Note: the PDK is modified. The flow below ran on IHP SG13G2 with a modified .lib file, in which the cells' delays, pin capacitances and power were randomly rescaled. The results are therefore not those of the original IHP SG13G2. The other PDK files (.lef, .gds, wire RC) are unchanged.

## src/rtl/alu_issue_ctrl.sv

```systemverilog
// Front-end for the 2-stage ALU: valid/ready commands in, tagged in-order responses out.
// Latency: accept edge N -> rsp_valid after edge N+3. Backpressure: cmd_ready drops once DEPTH entries are allocated.
module alu_issue_ctrl #(
    parameter int DEPTH = 4,
    parameter int TAG_W = 4
) (
    input  logic             clk,
    input  logic             rst_n,
    input  logic             cmd_valid,
    output logic             cmd_ready,
    input  logic [15:0]      cmd_a,
    input  logic [15:0]      cmd_b,
    input  logic [2:0]       cmd_op,
    input  logic [TAG_W-1:0] cmd_tag,
    output logic [15:0]      alu_a,
    output logic [15:0]      alu_b,
    output logic [2:0]       alu_op,
    output logic             alu_valid_in,
    input  logic [15:0]      alu_result,
    input  logic             alu_zero,
    input  logic             alu_negative,
    input  logic             alu_overflow,
    input  logic             alu_valid_out,
    output logic             rsp_valid,
    input  logic             rsp_ready,
    output logic [15:0]      rsp_result,
    output logic [2:0]       rsp_flags,
    output logic [TAG_W-1:0] rsp_tag,
    output logic             busy,
    output logic             err_orphan
);
    localparam int PW = $clog2(DEPTH);
    localparam int CW = PW + 1;

    logic [PW-1:0]    wr_ptr;
    logic [PW-1:0]    cmp_ptr;
    logic [PW-1:0]    rd_ptr;
    logic [CW-1:0]    count;
    logic [TAG_W-1:0] tag_mem [DEPTH];
    logic [15:0]      res_mem [DEPTH];
    logic [2:0]       flg_mem [DEPTH];
    logic [DEPTH-1:0] done;

    logic accept;
    logic retire;
    logic pending;
    logic complete;

    assign cmd_ready = (count < CW'(DEPTH));
    assign accept    = cmd_valid && cmd_ready;
    assign retire    = rsp_valid && rsp_ready;

    // cmp==wr is ambiguous: it means "nothing pending" unless the buffer is
    // full with the oldest entry still waiting for its result.
    assign pending  = (cmp_ptr != wr_ptr) || ((count == CW'(DEPTH)) && !done[cmp_ptr]);
    assign complete = alu_valid_out && pending;

    assign rsp_valid  = done[rd_ptr];
    assign rsp_result = res_mem[rd_ptr];
    assign rsp_flags  = flg_mem[rd_ptr];
    assign rsp_tag    = tag_mem[rd_ptr];
    assign busy       = (count != '0);

    always_ff @(posedge clk or negedge rst_n) begin
        if (!rst_n) begin
            alu_a        <= '0;
            alu_b        <= '0;
            alu_op       <= '0;
            alu_valid_in <= 1'b0;
        end else begin
            alu_valid_in <= accept;
            if (accept) begin
                alu_a  <= cmd_a;
                alu_b  <= cmd_b;
                alu_op <= cmd_op;
            end
        end
    end

    // Accept, completion and retire always touch distinct entries, so their
    // done-bit updates never collide.
    always_ff @(posedge clk or negedge rst_n) begin
        if (!rst_n) begin
            wr_ptr     <= '0;
            cmp_ptr    <= '0;
            rd_ptr     <= '0;
            count      <= '0;
            done       <= '0;
            err_orphan <= 1'b0;
            for (int i = 0; i < DEPTH; i++) begin
                tag_mem[i] <= '0;
                res_mem[i] <= '0;
                flg_mem[i] <= '0;
            end
        end else begin
            if (accept) begin
                tag_mem[wr_ptr] <= cmd_tag;
                done[wr_ptr]    <= 1'b0;
                wr_ptr          <= wr_ptr + PW'(1);
            end
            if (retire) begin
                done[rd_ptr] <= 1'b0;
                rd_ptr       <= rd_ptr + PW'(1);
            end
            if (complete) begin
                res_mem[cmp_ptr] <= alu_result;
                flg_mem[cmp_ptr] <= {alu_overflow, alu_negative, alu_zero};
                done[cmp_ptr]    <= 1'b1;
                cmp_ptr          <= cmp_ptr + PW'(1);
            end else if (alu_valid_out) begin
                err_orphan <= 1'b1;
            end
            count <= count + CW'(accept) - CW'(retire);
        end
    end
endmodule

```

## config.mk

```make
export PLATFORM = ihp-sg13g2
export DESIGN_NAME = alu_issue_ctrl
export DESIGN_NICKNAME = d
export VERILOG_FILES = /design/src/rtl/alu_issue_ctrl.sv
export SDC_FILE = /design/constraint.sdc
export NUM_CORES = 1
export LEC_CHECK = 0
export ABC_AREA = 1
export BUFFER_PORTS_ARGS = -buffer_cell sg13g2_buf_4
export CORE_MARGIN = 20
export CORE_UTILIZATION = 50
export CTS_CLUSTER_DIAMETER = 60
export CTS_CLUSTER_SIZE = 4
export DETAILED_ROUTE_END_ITERATION = 8
export GPL_TIMING_DRIVEN = 1
export LIB_FILES = /design/modified/sg13g2_stdcell_typ_1p20V_25C.lib
export PLACE_DENSITY = 0.84
export SLEW_MARGIN = 40
export SYNTH_ARGS = -nofsm -noshare
export SYNTH_HDL_FRONTEND = slang
export SYNTH_SLANG_ARGS = --single-unit
```

## constraint.sdc

```tcl
create_clock -name clk -period 2 [get_ports clk]
set_input_delay 0.1 -clock clk [delete_from_list [all_inputs] [get_ports clk]]
set_output_delay 0.1 -clock clk [all_outputs]
set_load 0.01 [all_outputs]
```

## ihp-sg13g2_excerpts/config.mk

```make
# Some lines of ihp-sg13g2/config.mk
# A value set with ?= is a default, which the design's own settings replace.
export DONT_USE_CELLS += \
sg13g2_lgcp_1 \
sg13g2_sighold \
sg13g2_slgcp_1 \
sg13g2_dfrbp_2
export IO_PLACER_V ?= Metal2
export IO_PLACER_H ?= Metal3
export CORE_MARGIN ?= 17.5
export PLACE_DENSITY ?= 0.65
export MIN_ROUTING_LAYER    ?= Metal2
export MAX_ROUTING_LAYER    ?= Metal5
```

## ihp-sg13g2_excerpts/tech.lef

```lef
# Some lines of ihp-sg13g2/lef/sg13g2_tech.lef
LAYER Metal2
  TYPE ROUTING ;
  DIRECTION VERTICAL ;
  PITCH 0.48 ;
  WIDTH 0.20 ;
END Metal2
LAYER Metal3
  TYPE ROUTING ;
  DIRECTION HORIZONTAL ;
  PITCH 0.42 ;
  WIDTH 0.20 ;
END Metal3
LAYER Metal4
  TYPE ROUTING ;
  DIRECTION VERTICAL ;
  PITCH 0.48 ;
  WIDTH 0.20 ;
END Metal4
LAYER Metal5
  TYPE ROUTING ;
  DIRECTION HORIZONTAL ;
  PITCH 0.42 ;
  WIDTH 0.20 ;
END Metal5
# Some lines of ihp-sg13g2/lef/sg13g2_stdcell.lef
SITE CoreSite
  CLASS CORE ;
  SIZE 0.48 BY 3.78 ;
END CoreSite
```

## ihp-sg13g2_excerpts/setRC.tcl

```tcl
# Some lines of ihp-sg13g2/setRC.tcl
# Resistance in kohm and capacitance in pF, per um of wire. Final timing uses extracted values instead.
set_layer_rc -layer Metal2 -resistance 2.53519E-03 -capacitance 1.69121E-04
set_layer_rc -layer Metal3 -resistance 1.54329E-03 -capacitance 1.82832E-04
set_layer_rc -layer Metal4 -resistance 6.31424E-04 -capacitance 1.66454E-04
set_layer_rc -layer Metal5 -resistance 6.84051E-04 -capacitance 8.57431E-05
set_wire_rc -signal -resistance 2.07259E-03 -capacitance 1.73072E-04
set_wire_rc -clock -resistance 2.48603E-03 -capacitance 1.44812E-04
```

## ihp-sg13g2_excerpts/modified/cells.lib

```liberty
/* modified .lib: these are not the original PDK's values */
/* An excerpt, not the whole library; the values are the modified ones that the flow read. Cells:
   for some kinds of gate, the type with the most total area after synthesis of run 1. It also
   covers part of the worst setup path after layout of run 1. Delay tables are given for some arcs
   of that path, cut to the rows and columns near its slews and loads. Where several tables fit an
   arc's edges, the slowest sets its delay; tables that set no delay on this path are left out.
   Further tables are examples, with their first few index points only. Everything else is left out.
   */
/* /design/modified/sg13g2_stdcell_typ_1p20V_25C.lib (modified) */
library (sg13g2_stdcell_typ_1p20V_25C) {
  delay_model : table_lookup;
  capacitive_load_unit (1,pf);
  leakage_power_unit : "1pW";
  time_unit : "1ns";
  voltage_unit : "1V";
  input_threshold_pct_fall : 50;
  input_threshold_pct_rise : 50;
  nom_voltage : 1.2;
  output_threshold_pct_fall : 50;
  output_threshold_pct_rise : 50;
  slew_lower_threshold_pct_fall : 20;
  slew_lower_threshold_pct_rise : 20;
  slew_upper_threshold_pct_fall : 80;
  slew_upper_threshold_pct_rise : 80;
  power_lut_template (POWER_7x7ds1) {
    variable_1 : input_transition_time;
    variable_2 : total_output_net_capacitance;
  }
  lu_table_template (TIMING_DELAY_7x7ds1) {
    variable_1 : input_net_transition;
    variable_2 : total_output_net_capacitance;
  }
  power_lut_template (passive_POWER_7x1ds1) {
    variable_1 : input_transition_time;
  }
  cell (sg13g2_a22oi_1) {
    area : 10.8486;
    cell_leakage_power : 134.699;
    pin (Y) {
      direction : "output";
      function : "!((A1*A2)+(B1*B2))";
      timing () {
        related_pin : "A1";
        timing_sense : negative_unate;
        timing_type : combinational;
        when : "(A2 * B1)";
        cell_fall (TIMING_DELAY_7x7ds1) {
          index_1 ("0.0966, 0.174");
          index_2 ("0.001, 0.0234");
          values ( \
            "0.066195, 0.158087", \
            "0.083926, 0.190634" \
          );
        }
      }
      internal_power () {
        related_pin : "B2";
        rise_power (POWER_7x7ds1) {
          index_1 ("0.0186, 0.0966");
          index_2 ("0.001, 0.0234, 0.039");
          values ( \
            "0.0021409, 0.00234306, 0.0023333", \
            "0.00192181, 0.00215598, 0.00220597" \
          );
        }
      }
    }
    pin (A1) {
      direction : "input";
      capacitance : 0.00229667;
      rise_capacitance : 0.00227962;
      fall_capacitance : 0.00231372;
    }
    pin (A2) {
      direction : "input";
      capacitance : 0.00229081;
      rise_capacitance : 0.00232882;
      fall_capacitance : 0.0022528;
    }
    pin (B1) {
      direction : "input";
      capacitance : 0.00224802;
      rise_capacitance : 0.00234954;
      fall_capacitance : 0.00214652;
    }
    pin (B2) {
      direction : "input";
      capacitance : 0.00223139;
      rise_capacitance : 0.0022783;
      fall_capacitance : 0.00218448;
    }
  }
  cell (sg13g2_buf_4) {
    area : 14.5152;
    pin (X) {
      direction : "output";
      function : "A";
      timing () {
        related_pin : "A";
        timing_sense : positive_unate;
        timing_type : combinational;
        cell_rise (TIMING_DELAY_7x7ds1) {
          index_1 ("0.0186, 0.0966, 0.174");
          index_2 ("0.001, 0.0936, 0.156");
          values ( \
            "0.058816, 0.121572, 0.15811", \
            "0.0934265, 0.157164, 0.193512", \
            "0.117917, 0.183707, 0.219915" \
          );
        }
      }
    }
    pin (A) {
      direction : "input";
      capacitance : 0.00392428;
      rise_capacitance : 0.00409075;
      fall_capacitance : 0.00375782;
    }
  }
  cell (sg13g2_buf_8) {
    area : 23.5872;
    cell_leakage_power : 1094.45;
    pin (X) {
      direction : "output";
      function : "A";
    }
    pin (A) {
      direction : "input";
      capacitance : 0.00907973;
      rise_capacitance : 0.00923138;
      fall_capacitance : 0.00892808;
    }
  }
  cell (sg13g2_dfrbpq_1) {
    area : 48.9888;
    cell_leakage_power : 612.619;
    pin (Q) {
      direction : "output";
      function : "IQ";
      timing () {
        related_pin : "CLK";
        timing_sense : non_unate;
        timing_type : rising_edge;
        cell_fall (TIMING_DELAY_7x7ds1) {
          index_1 ("0.0186, 0.0966");
          index_2 ("0.001, 0.0234, 0.039");
          values ( \
            "0.112628, 0.152656, 0.177924", \
            "0.140083, 0.180203, 0.20557" \
          );
        }
      }
    }
    pin (CLK) {
      direction : "input";
      capacitance : 0.00299125;
      rise_capacitance : 0.0032069;
      fall_capacitance : 0.00273967;
      internal_power () {
        rise_power (passive_POWER_7x1ds1) {
          index_1 ("0.0186, 0.0966, 0.174");
          values ( \
            "0.00673855, 0.0065029, 0.00651901" \
          );
        }
      }
    }
    pin (D) {
      direction : "input";
      capacitance : 0.00153319;
      rise_capacitance : 0.00152229;
      fall_capacitance : 0.0015441;
    }
    pin (RESET_B) {
      direction : "input";
      capacitance : 0.00549359;
      rise_capacitance : 0.00550432;
      fall_capacitance : 0.00548465;
    }
    ff (IQ,IQN) {
      clear : "RESET_B'";
      clocked_on : "CLK";
      next_state : "D";
    }
  }
  cell (sg13g2_inv_1) {
    area : 5.4432;
    cell_leakage_power : 118.446;
    pin (Y) {
      direction : "output";
      function : "!(A)";
      timing () {
        related_pin : "A";
        timing_sense : negative_unate;
        timing_type : combinational;
        cell_rise (TIMING_DELAY_7x7ds1) {
          index_1 ("0.0186, 0.0966");
          index_2 ("0.001, 0.0234, 0.039");
          values ( \
            "0.0150122, 0.0619747, 0.09354", \
            "0.0290784, 0.0929867, 0.12581" \
          );
        }
      }
    }
    pin (A) {
      direction : "input";
      capacitance : 0.00237998;
      rise_capacitance : 0.00242294;
      fall_capacitance : 0.00233704;
    }
  }
  cell (sg13g2_mux2_1) {
    area : 18.144;
    cell_leakage_power : 332.558;
    pin (X) {
      direction : "output";
      function : "(!S*A0)+(S*A1)";
      timing () {
        related_pin : "A0";
        timing_sense : positive_unate;
        timing_type : combinational;
        cell_rise (TIMING_DELAY_7x7ds1) {
          index_1 ("0.0186, 0.0966");
          index_2 ("0.001, 0.0234");
          values ( \
            "0.0513233, 0.0972002", \
            "0.0743939, 0.120487" \
          );
        }
      }
      internal_power () {
        related_pin : "S";
        rise_power (POWER_7x7ds1) {
          index_1 ("0.0186, 0.0966");
          index_2 ("0.001, 0.0234, 0.039");
          values ( \
            "0.00807833, 0.00841706, 0.00844153", \
            "0.00799703, 0.00831859, 0.00837057" \
          );
        }
      }
    }
    pin (A0) {
      direction : "input";
      capacitance : 0.00278055;
      rise_capacitance : 0.00282301;
      fall_capacitance : 0.00273808;
    }
    pin (A1) {
      direction : "input";
      capacitance : 0.00288461;
      rise_capacitance : 0.0029269;
      fall_capacitance : 0.00284232;
    }
    pin (S) {
      direction : "input";
      capacitance : 0.00505031;
      rise_capacitance : 0.00509659;
      fall_capacitance : 0.00500403;
    }
  }
  cell (sg13g2_nand2_1) {
    area : 7.2576;
    cell_leakage_power : 124.306;
    pin (Y) {
      direction : "output";
      function : "!(A*B)";
      timing () {
        related_pin : "B";
        timing_sense : negative_unate;
        timing_type : combinational;
        cell_rise (TIMING_DELAY_7x7ds1) {
          index_1 ("0.0186, 0.0966");
          index_2 ("0.001, 0.0234");
          values ( \
            "0.0235664, 0.0803109", \
            "0.0464906, 0.118791" \
          );
        }
      }
    }
    pin (A) {
      direction : "input";
      capacitance : 0.00236646;
      rise_capacitance : 0.00240066;
      fall_capacitance : 0.00233226;
    }
    pin (B) {
      direction : "input";
      capacitance : 0.00244206;
      rise_capacitance : 0.00253874;
      fall_capacitance : 0.00234536;
    }
  }
  cell (sg13g2_nor2_1) {
    area : 7.2576;
    cell_leakage_power : 161.701;
    pin (Y) {
      direction : "output";
      function : "!(A+B)";
    }
    pin (A) {
      direction : "input";
      capacitance : 0.00301027;
      rise_capacitance : 0.00298206;
      fall_capacitance : 0.00303849;
    }
    pin (B) {
      direction : "input";
      capacitance : 0.00288987;
      rise_capacitance : 0.00296284;
      fall_capacitance : 0.00281689;
    }
  }
  cell (sg13g2_nor2_2) {
    area : 10.8864;
    pin (Y) {
      direction : "output";
      function : "!(A+B)";
      timing () {
        related_pin : "A";
        timing_sense : negative_unate;
        timing_type : combinational;
        cell_rise (TIMING_DELAY_7x7ds1) {
          index_1 ("0.0186, 0.0966, 0.174");
          index_2 ("0.001, 0.0234, 0.039");
          values ( \
            "0.0319096, 0.0860244, 0.122764", \
            "0.0508098, 0.110887, 0.148271", \
            "0.0604182, 0.130191, 0.169756" \
          );
        }
      }
    }
    pin (A) {
      direction : "input";
      capacitance : 0.00574529;
      rise_capacitance : 0.00570002;
      fall_capacitance : 0.00579055;
    }
    pin (B) {
      direction : "input";
      capacitance : 0.00554828;
      rise_capacitance : 0.00569361;
      fall_capacitance : 0.00540293;
    }
  }
  cell (sg13g2_o21ai_1) {
    area : 9.072;
    cell_leakage_power : 249.481;
    pin (Y) {
      direction : "output";
      function : "!((A1+A2)*B1)";
      timing () {
        related_pin : "A1";
        timing_sense : negative_unate;
        timing_type : combinational;
        cell_rise (TIMING_DELAY_7x7ds1) {
          index_1 ("0.0186, 0.0966, 0.174");
          index_2 ("0.001, 0.0234");
          values ( \
            "0.0407733, 0.136412", \
            "0.0581625, 0.15618", \
            "0.0694692, 0.173097" \
          );
        }
      }
    }
    pin (A1) {
      direction : "input";
      capacitance : 0.00364127;
      rise_capacitance : 0.00374131;
      fall_capacitance : 0.00354123;
    }
    pin (A2) {
      direction : "input";
      capacitance : 0.00360785;
      rise_capacitance : 0.00380974;
      fall_capacitance : 0.00340595;
    }
    pin (B1) {
      direction : "input";
      capacitance : 0.0034664;
      rise_capacitance : 0.00356359;
      fall_capacitance : 0.00336921;
    }
  }
  cell (sg13g2_xnor2_1) {
    area : 14.5152;
    cell_leakage_power : 377.848;
    pin (Y) {
      direction : "output";
      function : "!(A^B)";
      timing () {
        related_pin : "A";
        timing_sense : non_unate;
        timing_type : combinational;
        cell_rise (TIMING_DELAY_7x7ds1) {
          index_1 ("0.0186, 0.0966");
          index_2 ("0.001, 0.0234");
          values ( \
            "0.0527642, 0.180823", \
            "0.0794797, 0.212026" \
          );
        }
      }
    }
    pin (A) {
      direction : "input";
      capacitance : 0.00612775;
      rise_capacitance : 0.00616393;
      fall_capacitance : 0.00609157;
    }
    pin (B) {
      direction : "input";
      capacitance : 0.00554626;
      rise_capacitance : 0.00556947;
      fall_capacitance : 0.00552304;
    }
  }
}
```

The following results are with the modified .lib, not the original.
## Cells and area after synthesis of run 1, for the excerpt's cell types

Cells by type:

| library cell | count | total area (um2) |
|---|---|---|
| dfrbpq_1 | 142 | 6956.4 |
| mux2_1 | 111 | 2014.0 |
| a22oi_1 | 46 | 499.0 |
| nand2_1 | 48 | 348.4 |
| buf_8 | 7 | 165.1 |
| o21ai_1 | 18 | 163.3 |
| nor2_1 | 21 | 152.4 |
| inv_1 | 20 | 108.9 |
| nor2_2 | 7 | 76.2 |
| xnor2_1 | 5 | 72.6 |
| buf_4 | 4 | 58.1 |
| other types (14) | 58 | 546.1 |
| total | 487 | 11160.4 |

## Cell delays on the worst setup path of the routed design of run 1

Extracted parasitics: loads include the wires, and delays are computed at the effective capacitance, not at the whole load.

| launch | value |
|---|---|
| path kind | reg-to-output |
| clock arrival at the launching flip-flop | 0.2976 ns |

Arcs:

| library cell | timing arc | edge in and out | wire delay to the input (ns) | input slew (ns) | output load (pF) | arc delay (ns) |
|---|---|---|---|---|---|---|
| dfrbpq_1 | CLK to Q | rise to fall | 0.0000 | 0.0216 | 0.0390 | 0.1787 |
| nor2_2 | A to Y | fall to rise | 0.0003 | 0.0908 | 0.0329 | 0.1315 |
| buf_1 | A to X | rise to rise | 0.0005 | 0.1227 | 0.0467 | 0.1831 |
| buf_1 | A to X | rise to rise | 0.0008 | 0.1619 | 0.0388 | 0.1744 |
| buf_1 | A to X | rise to rise | 0.0004 | 0.1359 | 0.0307 | 0.1496 |
| a22oi_1 | A1 to Y | rise to fall | 0.0002 | 0.1089 | 0.0046 | 0.0842 |
| nand2_1 | B to Y | fall to rise | 0.0000 | 0.0627 | 0.0096 | 0.0617 |
| buf_4 | A to X | rise to rise | 0.0001 | 0.0512 | 0.0207 | 0.0866 |

| end of the path | value |
|---|---|
| data arrival time | 1.3503 ns |
| required time | 1.9000 ns |
| path slack | 0.5497 ns |

The following results are with the modified .lib, not the original.
==> flow_summary_export.csv, run 1 <==
group,metric,value,unit
status,status,"complete, but fails checks",
status,failed_checks,"max-fanout violations",
logic_synthesis,avgSynthCellArea,22.9,sq um
logic_synthesis,synth_seq_cells,142,
global_routing,gr-usage-all-layers,9.70,%
floorplanning,pin_count,126,
timing,worstMarginPinSlew,0.240,ns
clock_tree,htreeDepth,5,
global_routing,grt_pass1_vias,5276,
setup_path,reg2regPathDepth,8,
clock_tree,clkTransAtPathRegs,0.02,ns
clock_tree,cts-root-buf,"buf_8",
floorplanning,rows,38,
clock_tree,clk_latency,0.30,ns
setup_path,endpoint_kind,"output pin",
placement,io_buffers,125,
logic_synthesis,yosysUniqueCellTypes,25,
logic_synthesis,synth_nets,550,
power,p_total,11.6,mW
timing,min_period,1.45,ns
flow_run,drv_cap,0,
drt,drc,0,
timing,final.setup.tns,0,ns
drt,ant_nets,0,
floorplanning,coreArea,21400,sq um
floorplanning,dieArea,35900,sq um
global_routing,grt_overflow,0,
setup_path,crit_type,"reg -> out",
logic_synthesis,yosysWarnings,1,
clock_tree,clk_path_buf_depth,3,
hold_path,min_path_type,"in -> reg",
hold_path,hp-start,"cmd_valid",
setup_path,worstPathArrival,1.35,ns
clock_tree,cts_buffers,49,
global_routing,grt_max_degree,17,
power,power_density,744,nW/um^2
drt,firstDrtPassIters,5,
floorplanning,start_util,52.2,%
power,leakagePower,847,nW
hold_path,worst_hold_path.endpoint,"wr_ptr[0]",
hold_path,worstHoldPathCells,3,
cells_and_area,antenna_cells,0,
logic_synthesis,synth_seq_area_share,62.3,%
timing,fin_skew,0.00614,ns
timing,slew_headroom,90.4,%
cells_and_area,syn2layout_area_growth,40.3,%
timing,finalHoldViolCount,0,
logic_synthesis,syn_inst,487,
power,peakVddDrop,0.00780,V
setup_path,r2r_end,"res_mem[20]",
setup_path,critPathMaxFanout,8,
timing,drv_fanout,1,
drt,vias,4888,
floorplanning,die_w,189,um
timing,max_freq,690,MHz
timing,timing.final.crit_share,72.5,%
timing,slew_viol_final,0,
setup_path,r2r_setup_slack,0.80,ns
drt,drtIter0Drc,328,
drt,post_drt_wl_per_cell,33.7,um
cells_and_area,layout-drive-gt1-share,27.6,%
clock_tree,cts_tree,"built",
drt,viasPerCell,6.40,
setup_path,cp-start-kind,"register",
cells_and_area,nFillCells,771,
global_routing,grt_pass1_wl,39.6,mm
clock_tree,cts_sinks,142,
timing,grt_setup_unrepaired,"false",
drt,wirelength,25.8,mm
placement,place_congestion,0.503,
floorplanning,taps,0,
cells_and_area,nets,815,
setup_path,r2r-start,"cmp_ptr[0]",
logic_synthesis,syn-cell-area,11200,sq um
placement,dp_hpwl,17.0,mm
setup_path,worstPathRequired,1.90,ns
floorplanning,fp.dieH,189,um
global_routing,antenna_found_initial,0,
timing,setup_viol,0,
logic make-up (layout without fill, tap and decap cells):
family | Yosys count | after routing | synth area share (%)
buffers and inverters | 49 | 326 | 4.15
AOI/OAI and AO/OA | 76 | 76 | 6.99
muxes | 111 | 111 | 18.0
DFF | 142 | 142 | 62.3
xor gates and xnor gates | 7 | 7 | 0.910
and+or+nand+nor | 102 | 102 | 7.58
what timing repair did:
action,in CTS,in global routing
gates resized for setup,0,0
hold buffers,60,0
setup buffers,0,0
endpoints found under the setup margin,0,0
hold endpoints to repair,131,0
per-stage QoR:
stage / cells / instance area (sq um) / hold WS (ns) / setup WS, ns / util, %
after detailed placement: 641 / 13000 / 0.199 / 0.848 / 61.0
final: 764 / 15700 / 0.0170 / 0.550 / 73.3
after global routing: 764 / 15700 / 0.00719 / 0.440 / 73.3
after global placement: 641 / 13000 / 0.197 / 0.901 / 61.0
after floorplan: 487 / 11200 / 0.171 / 1.14 / -
after CTS: 764 / 15700 / 0.00129 / 0.583 / 73.3
synth_stat cells:
library cell	number	area, sq um
a22oi_1	46	499
xor2_1	2	29.0
inv_1	20	109
nor2b_2	2	25.4
mux2_1	111	2010
nor2_2	7	76.2
nor3_1	4	36.3
nand3b_1	2	25.4
xnor2_1	5	72.6
nand2b_1	2	18.1
o21ai_1	18	163
nand2_2	6	65.3
dfrbpq_1	142	6960
nor3_2	1	16.3
nor2_1	21	152
a21oi_2	1	14.5
buf_1	13	94.3
a21oi_1	10	90.7
buf_8	7	165
a21o_1	1	12.7
buf_4	4	58.1
nand2_1	48	348
inv_2	5	36.3
nor2b_1	2	18.1
nand3_1	7	63.5
worst max path at each step:
stage	startpoint	end	slack, ns
final	rd_ptr[0]	rsp_flags[2]	0.55
after global routing	rd_ptr[0]	rsp_result[5]	0.44
after CTS	rd_ptr[0]	rsp_flags[2]	0.58
after detailed placement	cmp_ptr[0]	res_mem[30]	0.85
after global placement	cmp_ptr[0]	res_mem[30]	0.90
after floorplan	cmp_ptr[0]	flg_mem[0]	1.14
per-layer routing:
layer / part of all wire [%] / wire (um) / track usage [%]
Metal5: 0.17 / 45 / 0
Metal4: 4.9 / 1260 / 0.397
Metal3: 37 / 9540 / 12.8
Metal2: 58 / 14900 / 27.3
flip-flops by register name, indices dropped and copies added (netlist names):
signal,flops
alu_valid_in,1
flg_mem,12
res_mem,64
tag_mem,16
rd_ptr,2
err_orphan,1
alu_op,3
wr_ptr,2
done,4
alu_a,16
count,3
cmp_ptr,2
alu_b,16
layout make-up:
| type | instances | area [sq um] | share of cell area [%] |
|---|---|---|---|
| Multi-Input combinational cell | 296 | 3740 | 23.9 |
| Clock buffer | 63 | 1630 | 10.4 |
| Inverter | 25 | 145 | 0.927 |
| Sequential cell | 142 | 6960 | 44.4 |
| Timing Repair Buffer | 238 | 3180 | 20.3 |
cell usage in the layout (no fill, tap or decap):
master         instances
nor2_2                 7
buf_2                 15
mux2_1               111
dfrbpq_1             142
inv_2                  5
nand2b_1               2
nand2_2                6
buf_8                 33
a21oi_1               10
a22oi_1               46
nor2b_1                2
xnor2_1                5
inv_1                 20
a21oi_2                1
nor3_2                 1
nor2_1                21
o21ai_1               18
nor3_1                 4
buf_16                16
buf_4                125
buf_1                 52
dlygate4sd3_1         60
nand3b_1               2
nand2_1               48
xor2_1                 2
nand3_1                7
a21o_1                 1
nor2b_2                2
worst max-delay path, cell delays in order (launching register included):
cell and delay (ns):
dfrbpq_1 0.18, nor2_2 0.13, buf_1 0.18, buf_1 0.17
buf_1 0.15, a22oi_1 0.08, nand2_1 0.06, buf_4 0.09
where the power goes:
part / total [mW] / internal [mW] / switching [mW]
Sequential: 4.12 / 3.54 / 0.578
Combinational: 3.79 / 2.03 / 1.76
Clock: 3.74 / 2.65 / 1.09
Total: 11.6 / 8.22 / 3.42
Note: power is estimated with default switching activity, not from simulation.
==> inputs of run 2 (changes only) <==
--- a/config.mk
+++ b/config.mk
@@ -5,7 +5,7 @@
 export SDC_FILE = /design/constraint.sdc
 export NUM_CORES = 1
 export LEC_CHECK = 0
-export ABC_AREA = 1
+export ABC_AREA = 0
 export BUFFER_PORTS_ARGS = -buffer_cell sg13g2_buf_4
 export CORE_MARGIN = 20
 export CORE_UTILIZATION = 50
==> constraint.sdc (replaced) <==
create_clock -name clk -period 1.5 [get_ports clk]
set_input_delay 0.075 -clock clk [delete_from_list [all_inputs] [get_ports clk]]
set_output_delay 0.075 -clock clk [all_outputs]
set_load 0.01 [all_outputs]
The following results are with the modified .lib, not the original.
==> flow_summary_export.csv, run 2 <==
group,metric,value,unit
logic_synthesis,avgSynthCellArea,28.5,sq um
power,peakVddDrop,0.00924,V
timing,setup_viol,0,
hold_path,min_path_type,"reg -> reg",
timing,timing.final.crit_share,81.6,%
logic_synthesis,yosysUniqueCellTypes,28,
setup_path,worstPathArrival,1.15,ns
setup_path,critPathSlowestCell,"buf_1",
cells_and_area,layout-drive-gt1-share,29.6,%
cells_and_area,nets,720,
timing,finalHoldViolCount,0,
cells_and_area,layout_commonest_cell,"dfrbpq_1",
drt,viasPerCell,6.12,
setup_path,cp-start-kind,"register",
status,failed_checks,"max-fanout violations",
setup_path,cp_top_family,"buffers and inverters",
global_routing,antenna_found_initial,0,
timing,worstMarginPinSlew,0.457,ns
setup_path,worstPathRequired,1.42,ns
setup_path,critPathBufInv,2,
logic_synthesis,synth_nets,459,
setup_path,crit_type,"reg -> out",
flow_run,drv_cap,0,
power,p_total,15.2,mW
setup_path,reg2regPathDepth,6,
global_routing,grt_overflow,0,
clock_tree,cts_buffers,49,
timing,slew_viol_final,0,
logic_synthesis,yosys-top-cells-area,"dfrbpq_1, mux2_1, mux4_1",
timing,min_period,1.22,ns
clock_tree,cts_resized,0,
floorplanning,start_util,51.2,%
timing,final.setup.tns,0,ns
cells_and_area,largest_reg_flops,64,
power,leakagePower,923,nW
timing,fin_skew,0.00394,ns
cells_and_area,antenna_cells,0,
drt,post_drt_wl_per_cell,33.1,um
clock_tree,cts_sinks,142,
floorplanning,die_w,190,um
placement,place_congestion,0.570,
placement,dp_hpwl,15.7,mm
logic_synthesis,yosysMostFrequentCell,"dfrbpq_1",
setup_path,crit_path_max_incr_delay,0.31,ns
drt,wirelength,22.1,mm
cells_and_area,layout_common_cells,"dfrbpq_1, mux2_1, buf_4",
logic_synthesis,synth_flop_cell,"dfrbpq_1",
placement,io_buffers,125,
setup_path,critPathMaxFanout,8,
floorplanning,rows,39,
drt,drtIter0Drc,166,
clock_tree,post-cts-setup-buffers,0,
global_routing,grt_pass1_wl,33.9,mm
logic_synthesis,yosysWarnings,1,
floorplanning,taps,0,
cells_and_area,syn2layout_area_growth,39.1,%
timing,grt_setup_unrepaired,"false",
logic_synthesis,syn_inst,396,
setup_path,worstPathCellList,"buf_1, mux4_1, buf_4",
placement,dp.cells,544,
global_routing,grt_pass1_vias,4662,
logic_synthesis,syn-cell-area,11300,sq um
clock_tree,clkTransAtPathRegs,0.02,ns
floorplanning,dieArea,36200,sq um
clock_tree,htreeDepth,5,
status,status,"complete, but fails checks",
setup_path,r2r-start,"count[0]",
clock_tree,clk_latency,0.30,ns
floorplanning,pin_count,126,
logic_synthesis,yosysTopAreaCellShare,61.6,%
clock_tree,clk_path_buf_depth,3,
setup_path,startpoint,"rd_ptr[1]",
global_routing,gr-usage-all-layers,8.23,%
floorplanning,coreArea,22100,sq um
setup_path,endpoint_kind,"output pin",
timing,max_freq,817,MHz
hold_path,worstHoldPathCells,2,
floorplanning,fp.dieH,190,um
drt,drc,0,
setup_path,path_depth,3,
cells_and_area,nFillCells,801,
power,power_density,969,nW/um^2
hold_path,hp-start,"err_orphan",
logic_synthesis,synth_seq_cells,142,
drt,vias,4093,
clock_tree,cts-root-buf,"buf_8",
logic_synthesis,synth_seq_area_share,61.6,%
timing,slew_headroom,81.8,%
global_routing,grt_max_degree,17,
logic_synthesis,synth_commonest_cells,"dfrbpq_1, mux2_1, mux4_1",
logic_synthesis,yosys.area.top_type,"dfrbpq_1",
drt,ant_nets,0,
clock_tree,cts_tree,"built",
cells_and_area,layout.cells.non_filler,669,
cells_and_area,regMostFlops,"res_mem",
drt,firstDrtPassIters,4,
timing,drv_fanout,1,
==> run 2: final cells by class <==
type,instances,area [sq um],area share (%)
Timing Repair Buffer,236,3190,20.3
Multi-Input combinational cell,219,3880,24.7
Sequential cell,142,6960,44.3
Clock buffer,63,1630,10.4
Inverter,9,50.8,0.323
==> run 2: worst min-delay path: cells and delay by family (launching register included) <==
family                 cells  cell delay (ns)
buffers and inverters      1             0.02
DFF                        1             0.13
AOI/OAI and AO/OA          1             0.03
==> run 2: power by group <==
part	switching, mW	total, mW	internal [mW]
Sequential	0.793	5.48	4.68
Combinational	1.78	4.81	3.03
Clock	1.40	4.93	3.53
Total	3.97	15.2	11.2
==> run 2: worst paths after layout <==
kind                                  end  slack [ns]
max in group asynchronous     res_mem[45]        0.76
setup / recovery           rsp_result[14]        0.28
hold reg to reg                err_orphan        0.21
min in group asynchronous     tag_mem[15]        0.25
setup reg to reg              res_mem[20]        0.39
hold / removal                 err_orphan        0.21
==> run 2: metal layers <==
| metal | track usage, % | wire length (um) | vias up |
|---|---|---|---|
| Metal1 | - | - | 2121 |
| Metal2 | 20.7 | 12000 | 1916 |
| Metal3 | 12.9 | 9890 | 56 |
| Metal4 | 0.186 | 301 | 0 |
| Metal5 | 0 | 0 | - |
==> run 2: metrics by stage <==
step | instance area (sq um) | hold slack, ns | worst slack (ns) | util [%]
after global routing | 15700 | 0.197 | 0.192 | 71.2
after floorplan | 11300 | 0.146 | 0.640 | -
after global placement | 13100 | 0.195 | 0.436 | 59.2
final | 15700 | 0.207 | 0.277 | 71.2
after detailed placement | 13100 | 0.203 | 0.403 | 59.2
after CTS | 15700 | 0.208 | 0.253 | 71.2
==> run 2: cell families after synthesis <==
group	Yosys count	share of synthesized area (%)
AO/OA/AOI/OAI	20	1.67
XOR/XNOR	7	0.899
buffers and inverters	35	4.05
flip-flops	142	61.6
multiplexers	151	28.5
AND/OR/NAND/NOR	41	3.32
==> run 2: what timing repair did <==
item | CTS | global route
endpoints found under the hold margin | 134 | 0
hold buffers | 62 | 0
setup endpoints to repair | 0 | 0
